--- src/rtl/imem_loader.sv ---
// imem_loader: boot-time instruction memory writer.
//
// Receives a byte stream over a valid/ready handshake. The first two bytes form a
// little-endian length header (in words). The following bytes are assembled into
// little-endian 32-bit words, each written once at consecutive word addresses from 0.
// The core is held in reset (cpu_rst low) until the whole image has been written.
//
// Ports:
//   clk       system clock, all state on rising edge
//   rst       asynchronous active-low reset
//   start     begin a load; only honoured when idle, done or in error
//   rx_data   incoming byte
//   rx_valid  rx_data valid this cycle
//   rx_ready  loader accepts a byte this cycle
//   we        one-cycle instruction-memory write strobe
//   wa        write byte address (word index << 2)
//   wd        write data word
//   cpu_rst   active-low core reset, released once the image is complete
//   busy      load in progress
//   done      image written successfully
//   err       bad length header (zero or larger than DEPTH)
module imem_loader #(
  parameter int unsigned DEPTH = 1024,
  parameter int unsigned LEN_W = 16
) (
  input  logic        clk,
  input  logic        rst,
  input  logic        start,
  input  logic [7:0]  rx_data,
  input  logic        rx_valid,
  output logic        rx_ready,
  output logic        we,
  output logic [31:0] wa,
  output logic [31:0] wd,
  output logic        cpu_rst,
  output logic        busy,
  output logic        done,
  output logic        err
);

  localparam int unsigned IdxW = $clog2(DEPTH + 1);

  typedef enum logic [2:0] {
    StIdle,
    StLen0,
    StLen1,
    StData,
    StWr,
    StDone,
    StErr
  } state_e;

  state_e            state_q, state_d;
  logic [LEN_W-1:0]  len_q, len_d;
  logic [IdxW-1:0]   idx_q, idx_d;
  logic [1:0]        cnt_q, cnt_d;
  logic [31:0]       word_q, word_d;
  logic [31:0]       wa_q, wa_d;
  logic [31:0]       wd_q, wd_d;

  logic              accept;
  logic [LEN_W-1:0]  len_hdr;
  logic [31:0]       word_next;
  logic              last_word;

  assign rx_ready = (state_q == StLen0) || (state_q == StLen1) || (state_q == StData);
  assign accept   = rx_valid && rx_ready;

  // Full header as it stands once the high byte arrives.
  assign len_hdr   = LEN_W'({rx_data, len_q[7:0]});
  // Bytes shift in from the top so byte k ends up at bits [8k+7:8k] after four.
  assign word_next = {rx_data, word_q[31:8]};
  assign last_word = (LEN_W'(idx_q) + LEN_W'(1)) == len_q;

  always_comb begin
    state_d = state_q;
    len_d   = len_q;
    idx_d   = idx_q;
    cnt_d   = cnt_q;
    word_d  = word_q;
    wa_d    = wa_q;
    wd_d    = wd_q;
    unique case (state_q)
      StIdle: begin
        if (start) state_d = StLen0;
      end
      StLen0: begin
        if (accept) begin
          len_d   = LEN_W'(rx_data);
          state_d = StLen1;
        end
      end
      StLen1: begin
        if (accept) begin
          len_d = len_hdr;
          if ((len_hdr == '0) || (32'(len_hdr) > DEPTH)) begin
            state_d = StErr;
          end else begin
            idx_d   = '0;
            cnt_d   = '0;
            state_d = StData;
          end
        end
      end
      StData: begin
        if (accept) begin
          word_d = word_next;
          cnt_d  = cnt_q + 2'd1;
          if (cnt_q == 2'd3) begin
            // Latch the write beat now so wa/wd are stable for the whole WR cycle
            // and hold afterwards.
            wa_d    = 32'({idx_q, 2'b00});
            wd_d    = word_next;
            state_d = StWr;
          end
        end
      end
      StWr: begin
        if (last_word) begin
          state_d = StDone;
        end else begin
          idx_d   = idx_q + IdxW'(1);
          state_d = StData;
        end
      end
      StDone, StErr: begin
        if (start) state_d = StLen0;
      end
      default: state_d = StIdle;
    endcase
  end

  always_ff @(posedge clk or negedge rst) begin
    if (!rst) begin
      state_q <= StIdle;
      len_q   <= '0;
      idx_q   <= '0;
      cnt_q   <= '0;
      word_q  <= '0;
      wa_q    <= '0;
      wd_q    <= '0;
    end else begin
      state_q <= state_d;
      len_q   <= len_d;
      idx_q   <= idx_d;
      cnt_q   <= cnt_d;
      word_q  <= word_d;
      wa_q    <= wa_d;
      wd_q    <= wd_d;
    end
  end

  assign we      = (state_q == StWr);
  assign wa      = wa_q;
  assign wd      = wd_q;
  assign done    = (state_q == StDone);
  assign cpu_rst = (state_q == StDone);
  assign err     = (state_q == StErr);
  assign busy    = (state_q == StLen0) || (state_q == StLen1) ||
                   (state_q == StData) || (state_q == StWr);

endmodule

--- config.mk ---
export PLATFORM = ihp-sg13g2
export DESIGN_NAME = imem_loader
export DESIGN_NICKNAME = d
export VERILOG_FILES = /design/src/rtl/imem_loader.sv
export SDC_FILE = /design/constraint.sdc
export NUM_CORES = 1
export LEC_CHECK = 0
export ABC_AREA = 1
export BUFFER_PORTS_ARGS = -buffer_cell sg13g2_buf_2
export CAP_MARGIN = 20
export CELL_PAD_IN_SITES_DETAIL_PLACEMENT = 0
export CELL_PAD_IN_SITES_GLOBAL_PLACEMENT = 2
export CORE_MARGIN = 35
export CORE_UTILIZATION = 40
export CTS_CLUSTER_DIAMETER = 120
export CTS_CLUSTER_SIZE = 7
export DETAILED_ROUTE_END_ITERATION = 7
export PLACE_DENSITY_LB_ADDON = 0.1
export SYNTH_ARGS = -nofsm -noshare
export SYNTH_HDL_FRONTEND = slang
export SYNTH_SLANG_ARGS = --single-unit
--- constraint.sdc ---
create_clock -name clk -period 2.55 [get_ports clk]
set_input_delay 0.765 -clock clk [delete_from_list [all_inputs] [get_ports clk]]
set_output_delay 0.765 -clock clk [all_outputs]
set_load 0.02 [all_outputs]
==> reports/metrics.yaml, run 1 <==
grt:
  grtUsageTotal: 0.04725
  antenna_found_initial: 0
  grt_max_degree: 17
  grt_pass1_wl_um: 24240
  grt_pass1_vias: 3639
  overflow: 0
layout:
  fillers: 1200
  area_growth_pct: 19.01
  final_cell_mix: "nand2_1, dfrbpq_1, o21ai_1"
  drive_above_1_share: 0.1783
  diodes: 0
  design_area_um2: 9722
  final_common_cell: "nand2_1"
  nets: 618
drt:
  routed_wl_um: 15960
  drt_iter0_drc: 137
  wl_per_cell_um: 25.86
  wl_metal2_um: 8374
  wl_metal4_um: 54
  wl_metal3_um: 7528
  route.detailed.vias_per_inst: 5.509
  drc: 0
  vias: 3399
  drt_pass1_iterations: 4
  antenna_left: 0
power:
  power_density_nw_per_um2: 616.6
  peakVddDrop_mv: 11.18
  intPower_w: 0.004457
  p_seq_frac: 0.538
  p_switching_w: 0.001537
  pwr-share-clk: 0.238
  combPwrFrac: 0.225
  p_sw_frac: 0.2563
  p_leak_nw: 685.4
cts:
  insertion_delay_ns: 0.30
  cts_buffers: 17
  clock_sinks: 99
  cts_tree: "built"
  clockRootBuffer: "buf_8"
  clockBufferDepth: 2
  hold_buffers: 0
  clkTransAtPathRegs_ns: 0.03
  cts_resized: 0
  cts_htree_levels: 4
  cts_setup_buffers: 0
worst_setup_path:
  r2r_slack_ns: 0.45
  cp.required_ns: 2.74
  critPathCaptureType: "flop"
  worstReg2RegStart: "idx_q[0]$_DFFE_PN0P_"
  start_kind: "flop"
  ff2ff_path_depth: 14
  crit_fanout: 6
  rr_endpoint: "idx_q[2]$_DFFE_PN0P_"
  arrival_ns: 2.28
  critPathKind: "reg -> reg"
synth:
  ys_types: 26
  netlist_area_um2: 8168
  netlist_instances: 499
  synth_seq_cells: 99
  yosys_warnings: 1
  syn_area_per_cell_um2: 16.37
  ys_seq_area_frac: 0.5937
placed_design:
  port_buffers: 60
  dp_hpwl_um: 12850
  place_area_um2: 8901
  place.gp.congestion: 0.5284
floorplanning:
  die_area_um2: 45330
  n_tap_cell: 0
  core_um2: 19940
  ioPinCount: 82
  initial_utilization: 0.4097
  die_h_um: 212.9
  rows: 37
  die_w_um: 212.9
run_status:
  violations: "fanout limit"
  status: "finished, violations left"
timing:
  finClkSkew_ns: 0.01566
  setup_tns_ns: 0
  hold_viol_final: 0
  slew_headroom: 0.8561
  fin_crit_sh: 0.8221
  tightest_slew_ns: 0.3607
  fmax_mhz: 477.0
  min_period_ns: 2.096
  slew_violations: 0
  setup_viol_count_final: 0
  rsz0062_at_grt: "no"
  fanout_violations: 1
hold_path:
  holdPathEnd: "word_q[11]$_DFFE_PN0P_"
  holdPathStages: 2
  worstHoldStart: "word_q[19]$_DFFE_PN0P_"
  worstHoldPathType: "reg -> reg"
job:
  maxCapViolCount: 0
## flip-flops by register name (all words and copies together) (netlist names)
signal	cells
wa	11
idx_q	11
cnt_q	2
word_q	24
len_q	16
state_q	3
wd	32
## metrics by stage
stage | power (W) | worst slack, ns | util | hold WS, ns | cells
2_1_floorplan | 0.004096 | 0.9150 | - | 0.2679 | 519
3_3_place_gp | 0.004614 | 0.3730 | 0.4464 | 0.2733 | 587
3_5_place_dp | 0.004633 | 0.3308 | 0.4464 | 0.2762 | 587
4_1_cts | 0.006076 | 0.4216 | 0.4876 | 0.2817 | 617
5_1_grt | 0.006308 | 0.2169 | 0.4876 | 0.2988 | 617
6_report | 0.005994 | 0.4536 | 0.4876 | 0.2833 | 617
## layer usage
layer   global-route usage  part of all wire  vias up
Metal1                   -                 -     1852
Metal3             0.08184              0.47       28
Metal2              0.1097              0.52     1519
Metal5                   0                 0        -
Metal4                   0            0.0034        0
## layout make-up
type,instances,area (um2),area share
multi-input combinational,306,2714,0.2792
sequential,99,4850,0.4989
inverter,54,295.7,0.03042
clock inverter,13,70.76,0.007279
clock buffer,17,749.3,0.07708
tie,21,152.4,0.01568
timing repair buffer,107,889.1,0.09145
## worst max path at each step
stage / start / endpoint / slack (ns) / depth (start not counted)
4_1_cts: idx_q[0]$_DFFE_PN0P_ / idx_q[2]$_DFFE_PN0P_ / 0.42 / 14
3_3_place_gp: rx_data[3] / idx_q[2]$_DFFE_PN0P_ / 0.37 / 10
3_5_place_dp: rx_data[3] / idx_q[2]$_DFFE_PN0P_ / 0.33 / 10
5_1_grt: idx_q[0]$_DFFE_PN0P_ / idx_q[2]$_DFFE_PN0P_ / 0.22 / 14
6_report: idx_q[0]$_DFFE_PN0P_ / idx_q[2]$_DFFE_PN0P_ / 0.45 / 14
2_1_floorplan: rx_data[3] / idx_q[0]$_DFFE_PN0P_ / 0.91 / 9
## synth_stat cells
master | number | share of area
nand3_1 | 12 | 0.013
a221oi_1 | 1 | 0.0018
mux2_1 | 4 | 0.0089
inv_1 | 53 | 0.035
nor2_1 | 29 | 0.026
nand4_1 | 2 | 0.0027
nor2_2 | 2 | 0.0027
nor3_1 | 3 | 0.0033
a21oi_1 | 4 | 0.0044
nand2_1 | 111 | 0.099
nand2_2 | 25 | 0.033
nor2b_1 | 3 | 0.0033
buf_1 | 37 | 0.033
a22oi_1 | 1 | 0.0013
xor2_1 | 4 | 0.0071
nor3_2 | 2 | 0.0040
nand2b_1 | 10 | 0.011
buf_8 | 1 | 0.0029
xnor2_1 | 9 | 0.016
buf_2 | 1 | 0.0011
inv_2 | 1 | 0.00089
dfrbpq_1 | 99 | 0.59
o21ai_1 | 80 | 0.089
a21oi_2 | 1 | 0.0018
nor4_1 | 3 | 0.0040
tielo | 1 | 0.00089
## worst max-delay path, cell delays in order, from the launching register on
cell and delay (ns):
dfrbpq_1 0.26, nand2_2 0.09, nor3_2 0.14, nand4_1 0.26, nor3_2 0.16, nand3_1 0.17, nand2b_1 0.07, nand2_1 0.06
nand2_2 0.04, nor2_2 0.04, nand3_1 0.05, nand3_1 0.31, buf_2 0.21, nand2_1 0.05, nand2_1 0.04
## kinds of logic after synthesis
kind of cell / Yosys count / synth area share
XOR/XNOR: 13 / 0.02310
AND/OR/NAND/NOR: 202 / 0.2021
flip-flops: 99 / 0.5937
other: 1 / 0.0008885
buffers and inverters: 93 / 0.07308
AO/OA/AOI/OAI: 87 / 0.09817
multiplexers: 4 / 0.008885
## power groups by stage
stage	sequential, W	clock, W	combinational [W]
finish	0.00322	0.00142	0.00135
global route	0.00328	0.00150	0.00153
CTS	0.00323	0.00145	0.00139
detailed placement	0.00325	0	0.00138
global placement	0.00324	0	0.00137
floorplan	0.00334	0	0.000758
No activity file was read; power rests on OpenSTA's default activity.
==> run 2, diff against run 1 <==
Settings changed: ABC_AREA 1 to 0.
Clock period 2.55 ns to 2.05 ns, I/O delays scaled along.
==> run 2 against run 1 <==
Compared with the run above: the flow still finishes with violations (fanout limit); clock-buffer cell count unchanged; synthesized cell count down 13%; sequential power up 25%; final cell count down 12%; synthesized area up 6.8%; design area up 4.9%; critical path type is now reg -> out; largest power group unchanged.
==> reports/metrics.yaml, run 2 <==
run_status:
  status: "finished, violations left"
  violations: "fanout limit"
timing:
  rsz0062_at_grt: "no"
  fmax_mhz: 539.3
  slew_violations: 0  # unchanged
  setup_viol_count_final: 0  # unchanged
  whs_ns: 0.3140  # +0.03067 ns
  fin_crit_sh: 0.9045
  setup_tns_ns: 0  # unchanged
  min_period_ns: 1.854
  finClkSkew_ns: 0.01278  # -0.002873 ns
  slew_headroom: 0.8411  # -0.01507
  tightest_slew_ns: 0.3985  # +0.03779 ns
  fanout_violations: 1  # unchanged
  finalWorstSetupSlack_ns: 0.1958  # -0.2578 ns
  hold_viol_final: 0  # unchanged
cts:
  cts_buffers: 17  # unchanged
  clockRootBuffer: "buf_8"
  cts_setup_buffers: 0  # unchanged
  clock_sinks: 99  # unchanged
  clkTransAtPathRegs_ns: 0.03  # about the same
  cts_resized: 0  # unchanged
  cts_tree: "built"
  clockBufferDepth: 2  # unchanged
  cts_htree_levels: 4  # unchanged
  insertion_delay_ns: 0.30  # about the same
  hold_buffers: 0  # unchanged
drt:
  route.detailed.vias_per_inst: 5.938  # +7.8%
  routed_wl_um: 16900  # +5.9%
  drt_iter0_drc: 88  # -36%
  drc: 0  # unchanged
  antenna_left: 0  # unchanged
  vias: 3230  # -5.0%
  wl_metal4_um: 126  # +130%
  wl_per_cell_um: 31.06  # +20%
  drt_pass1_iterations: 4  # unchanged
  wl_metal3_um: 8332  # +11%
  wl_metal2_um: 8438  # +0.76%
floorplanning:
  initial_utilization: 0.4120  # +0.002284
  n_tap_cell: 0  # unchanged
  die_area_um2: 47370  # +4.5%
  die_h_um: 217.7  # +2.2%
  ioPinCount: 82  # unchanged
  rows: 38  # +2.7%
  core_um2: 21170  # +6.2%
  die_w_um: 217.7  # +2.2%
placed_design:
  place.gp.congestion: 0.5359  # +1.4%
  port_buffers: 60  # unchanged
  place_ws_ns: 0.1521  # -0.1787 ns
  dp_hpwl_um: 13440  # +4.6%
layout:
  diodes: 0  # unchanged
  fillers: 1201  # +0.083%
  area_growth_pct: 16.92
  final_cell_mix: "dfrbpq_1, mux2_1, buf_2"
  nets: 545  # -12%
  drive_above_1_share: 0.1581  # -0.02019
  fin_util: 0.4817  # -0.005922
  final_common_cell: "dfrbpq_1"
  largest_reg_flops: 32  # unchanged
  regArea_um2: 4850  # unchanged
  multi_input_area_um2: 3226  # +19%
synth:
  synth_top_area_frac: 0.5563  # -0.03749
  synth_most_common_cell: "dfrbpq_1"
  yosys.area.top_type: "dfrbpq_1"
  syn_area_per_cell_um2: 20.19  # +23%
  synthTopCellsByArea: "dfrbpq_1, mux2_1, a22oi_1"
  yosys-top-cells-count: "dfrbpq_1, mux2_1, buf_1"
  netlist_instances: 432  # -13%
  netlist_area_um2: 8720  # +6.8%
  ys_seq_area_frac: 0.5563  # -0.03749
  synth_seq_cells: 99  # unchanged
  yosys_warnings: 1  # unchanged
  ys.flop_type: "dfrbpq_1"
  ys_types: 31  # +19%
hold_path:
  worstHoldPathType: "reg -> reg"
grt:
  grt_pass1_wl_um: 25360  # +4.6%
  antenna_found_initial: 0  # unchanged
  grtUsageTotal: 0.04723  # about the same
  overflow: 0  # unchanged
  grt_max_degree: 17  # unchanged
  grt_pass1_vias: 3547  # -2.5%
worst_setup_path:
  r2r_slack_ns: 0.22  # -0.23 ns
  critPathKind: "reg -> out"
  critPathSlowestCell: "dfrbpq_1"
  path_cells: "nor2b_1 > nand2_1 > inv_1 > buf_2"
  critPathCaptureType: "output pin"
  slowest_delay_ns: 0.24  # -0.07 ns
  crit_fanout: 7  # +1
  path_buf_inv: 2  # +1
  cp.required_ns: 1.43  # -1.31 ns
  arrival_ns: 1.24  # -1.04 ns
  critical_path.top_delay_family: "simple AND/OR/NAND/NOR gates"
  start_kind: "flop"
job:
  maxCapViolCount: 0  # unchanged
power:
  power_density_nw_per_um2: 754.3  # +22%
  p_leak_nw: 750.4  # +9.5%
  peakVddDrop_mv: 3.550  # -68%
-- run 2: cell count changes after synthesis, sizes merged, moves of 8 or more --
cell	change
buf	+16
mux2	+78
a22oi	+29
a21o	+16
o21ai	-71
inv	-30
nand2	-119
nand3	-8
nor2	-9
-- run 2: per-layer routing --
| metal | GRT usage | part of all wire |
|---|---|---|
| Metal2 | 0.1046 | 0.50 |
| Metal3 | 0.08565 | 0.49 |
| Metal4 | 0 | 0.0075 |
| Metal5 | 0 | 0 |
-- run 2: cell type report --
class,instances,share of cell area
clock inverter,13,0.006941
sequential,99,0.4757
tie,21,0.01495
multi-input combinational,253,0.3164
timing repair buffer,117,0.09966
inverter,24,0.01281
clock buffer,17,0.07350
-- run 2: power breakdown --
part | total, W | internal [W] | switching [W]
Combinational | 0.00189 | 0.000950 | 0.000942
Clock | 0.00176 | 0.00119 | 0.000577
Sequential | 0.00404 | 0.00367 | 0.000361
Total | 0.00769 | 0.00581 | 0.00188
-- run 2: kinds of logic after synthesis --
kind of cell / share of synthesized area
DFF: 0.5563
and+or+nand+nor: 0.09427
muxes: 0.1706
buffers and inverters: 0.07304
AOI/OAI and AO/OA: 0.08332
xor gates and xnor gates: 0.02164
other: 0.0008324
-- run 2: worst paths after layout --
| check | start | endpoint | cells past startpoint |
|---|---|---|---|
| min in group asynchronous | rst | wd[11]$_DFFE_PN0P_ | 2 |
| max in group asynchronous | rst | len_q[12]$_DFFE_PN0P_ | 3 |
| hold reg to reg | wa[8]$_DFFE_PN0P_ | wa[8]$_DFFE_PN0P_ | 1 |
| setup reg to reg | idx_q[6]$_DFFE_PN0P_ | idx_q[9]$_DFFE_PN0P_ | 9 |
| hold / removal | wa[8]$_DFFE_PN0P_ | wa[8]$_DFFE_PN0P_ | 1 |
| setup / recovery | state_q[2]$_DFFE_PN0P_ | we | 4 |
-- run 2: worst register-to-register path, stage by stage (launching register included) --
cell      delay [ns]
dfrbpq_1        0.18
buf_1           0.15
nand4_1         0.22
nor2_1          0.15
xor2_1          0.14
a221oi_1        0.12
or4_1           0.23
a22oi_1         0.25
buf_2           0.18
a21o_1          0.11
-- run 2: metrics by stage --
step	area [um2]	power [W]	instances
4_1_cts	10200	0.007775	544
5_1_grt	10200	0.008073	544
3_3_place_gp	9375	0.005981	514
3_5_place_dp	9375	0.005995	514
6_report	10200	0.007691	544
2_1_floorplan	8865	0.005353	452
==> run 3, diff against run 2 <==
Settings changed: GPL_TIMING_DRIVEN set to 0.
==> run 3 against run 2 <==
Compared with the run above: total power up 2.2%; largest cell class unchanged; critical path depth grew 10; clock-buffer cell count is the same; non-clock buffer count up 43; first-iteration DRC count rose by 91%; routed wire length increased by 9.2%; the run still ends with fanout limit unresolved.
==> reports/metrics.yaml, run 3 (synthesis gave the netlist of run 2 again) <==
floorplanning:
  ioPinCount: 82  # unchanged
  n_tap_cell: 0  # unchanged
  die_area_um2: 47370  # unchanged
  core_um2: 21170  # unchanged
  die_h_um: 217.7  # unchanged
  die_w_um: 217.7  # unchanged
  rows: 38  # unchanged
  initial_utilization: 0.4120  # unchanged
timing:
  finalWorstSetupSlack_ns: 0.1152  # -0.08067 ns
  setup_viol_count_final: 0  # unchanged
  tightest_slew_ns: 0.3260  # -0.07246 ns
  finClkSkew_ns: 0.005747  # -0.007036 ns
  fmax_mhz: 516.8  # -4.2%
  slew_violations: 0  # unchanged
  hold_viol_final: 0  # unchanged
  fin_crit_sh: 0.9438  # +0.03935
  min_period_ns: 1.935  # +0.08067 ns
  whs_ns: 0.3137  # -0.0002150 ns
  slew_headroom: 0.8700  # +0.02890
  fanout_violations: 1  # unchanged
drt:
  wl_metal4_um: 273  # +120%
  drt_iter0_drc: 168  # +91%
  wl_metal3_um: 8906  # +6.9%
  routed_wl_um: 18450  # +9.2%
  vias: 3451  # +6.8%
  antenna_left: 0  # unchanged
  route.detailed.vias_per_inst: 5.879  # -0.98%
  drt_pass1_iterations: 5  # +1
  top_layer_used: "Metal4"
  drc: 0  # unchanged
  wl_metal2_um: 9271  # +9.9%
  wl_per_cell_um: 31.43  # +1.2%
layout:
  drive_above_1_share: 0.1670  # +0.008862
  largest_reg_flops: 32  # unchanged
  final_cell_mix: "dfrbpq_1, buf_1, mux2_1"
  fin_cells: 587  # +7.9%
  final_common_cell: "dfrbpq_1"
  nets: 588  # +7.9%
  area_growth_pct: 21.41
  design_area_um2: 10590  # +3.8%
  fin_util: 0.5002  # +0.01852
  diodes: 0  # unchanged
worst_setup_path:
  arrival_ns: 2.12  # +0.88 ns
  path_cells: "buf_8 > buf_8 > and4_2 > nand3_1 > mux2_1 > a22oi_1 > or4_1 > a22oi_1 > buf_1 > buf_1 > buf_1 > buf_1 > buf_1 > a21o_1"
  rr_endpoint: "idx_q[2]$_DFFE_PN0P_"
  critPathKind: "reg -> reg"
  critPathSlowestCell: "or4_1"
  cp.required_ns: 2.23  # +0.80 ns
  r2r_slack_ns: 0.12  # -0.10 ns
  start_kind: "flop"
  slowest_delay_ns: 0.25  # about the same
  path_buf_inv: 7  # +5
  path_depth: 14  # +10
  worstReg2RegStart: "idx_q[4]$_DFFE_PN0P_"
  crit_path_frequent_cell: "buf_1"
  crit_fanout: 8  # +1
  critPathCaptureType: "flop"
  ff2ff_path_depth: 14  # +5
  critical_path.top_delay_family: "simple AND/OR/NAND/NOR gates"
cts:
  clockRootBuffer: "buf_8"
  clockBufferDepth: 2  # unchanged
  clock_sinks: 99  # unchanged
  insertion_delay_ns: 0.29  # about the same
  cts_htree_levels: 4  # unchanged
  hold_buffers: 0  # unchanged
  clkTransAtPathRegs_ns: 0.03  # about the same
  cts_buffers: 17  # unchanged
  cts_tree: "built"
grt:
  overflow: 0  # unchanged
  antenna_found_initial: 0  # unchanged
  grt_pass1_vias: 3801  # +7.2%
  grtUsageTotal: 0.05176  # +0.004529
  grt_max_degree: 17  # unchanged
  grt_pass1_wl_um: 27920  # +10%
power:
  pwr-share-clk: 0.227  # -0.002
  intPower_w: 0.005907  # +1.6%
  p_sw_frac: 0.2484  # +0.004111
  peakVddDrop_mv: 12.96  # +260%
  power_density_nw_per_um2: 742.4  # -1.6%
  p_seq_frac: 0.506  # -0.019
  p_switching_w: 0.001952  # +3.9%
  p_leak_nw: 731.3  # -2.5%
  combPwrFrac: 0.267  # +0.021
hold_path:
  worstHoldStart: "wd[18]$_DFFE_PN0P_"
  holdPathStages: 1  # unchanged
  holdPathEnd: "wd[18]$_DFFE_PN0P_"
  worstHoldPathType: "reg -> reg"
placed_design:
  post-place-cells: 547  # +6.4%
  place_ws_ns: -0.1792  # -0.3313 ns
  port_buffers: 60  # unchanged
  place_area_um2: 9663  # +3.1%
  dp_hpwl_um: 14260  # +6.1%
  place.gp.congestion: 0.5386  # +0.50%
run_status:
  violations: "fanout limit"
  status: "finished, violations left"
job:
  maxCapViolCount: 0  # unchanged
run 3: layout make-up:
cell class / instances / area, um2
fillers: 1193 / 10580
flip-flops and latches: 99 / 4850
multi-input cells: 253 / 3231
repair buffers: 106 / 903.6
clock buffers: 17 / 749.3
plain buffers: 54 / 499.0
tie cells: 21 / 152.4
inverters: 24 / 130.6
clock inverters: 13 / 70.76
run 3: worst max path at each step:
stage | from | end | slack (ns)
2_1_floorplan | rx_valid | wa[11]$_DFFE_PN0P_ | 0.44
3_3_place_gp | rst | idx_q[10]$_DFFE_PN0P_ | -0.06
3_5_place_dp | idx_q[4]$_DFFE_PN0P_ | idx_q[10]$_DFFE_PN0P_ | -0.18
4_1_cts | idx_q[4]$_DFFE_PN0P_ | idx_q[2]$_DFFE_PN0P_ | 0.01
5_1_grt | idx_q[4]$_DFFE_PN0P_ | idx_q[2]$_DFFE_PN0P_ | -0.01
6_report | idx_q[4]$_DFFE_PN0P_ | idx_q[2]$_DFFE_PN0P_ | 0.12
run 3: what timing repair did:
| action | CTS | global route |
|---|---|---|
| pin swaps | 3 | 9 |
| setup endpoints to repair | 8 | 9 |
| gates resized for setup | 2 | 9 |
| setup buffers | 6 | 5 |
run 3: metrics by stage:
step	setup TNS [ns]	power [W]
after floorplan	0	0.005353
after global placement	-2.457	0.006000
after detailed placement	-3.707	0.006098
after CTS	0	0.007930
after global routing	-0.009507	0.008260
final	0	0.007860
run 3: per-layer routing:
layer   GRT usage  vias up
Metal1          -     1833
Metal3    0.09095       35
Metal2     0.1183     1583
Metal4          0        0
Metal5          0        -
run 3: power groups by stage:
stage	clock [W]	sequential [W]	combinational [W]
final	0.00179	0.00398	0.00210
after global routing	0.00189	0.00405	0.00231
after CTS	0.00183	0.00399	0.00211
after detailed placement	0	0.00400	0.00209
after global placement	0	0.00399	0.00201
after floorplan	0	0.00408	0.00128
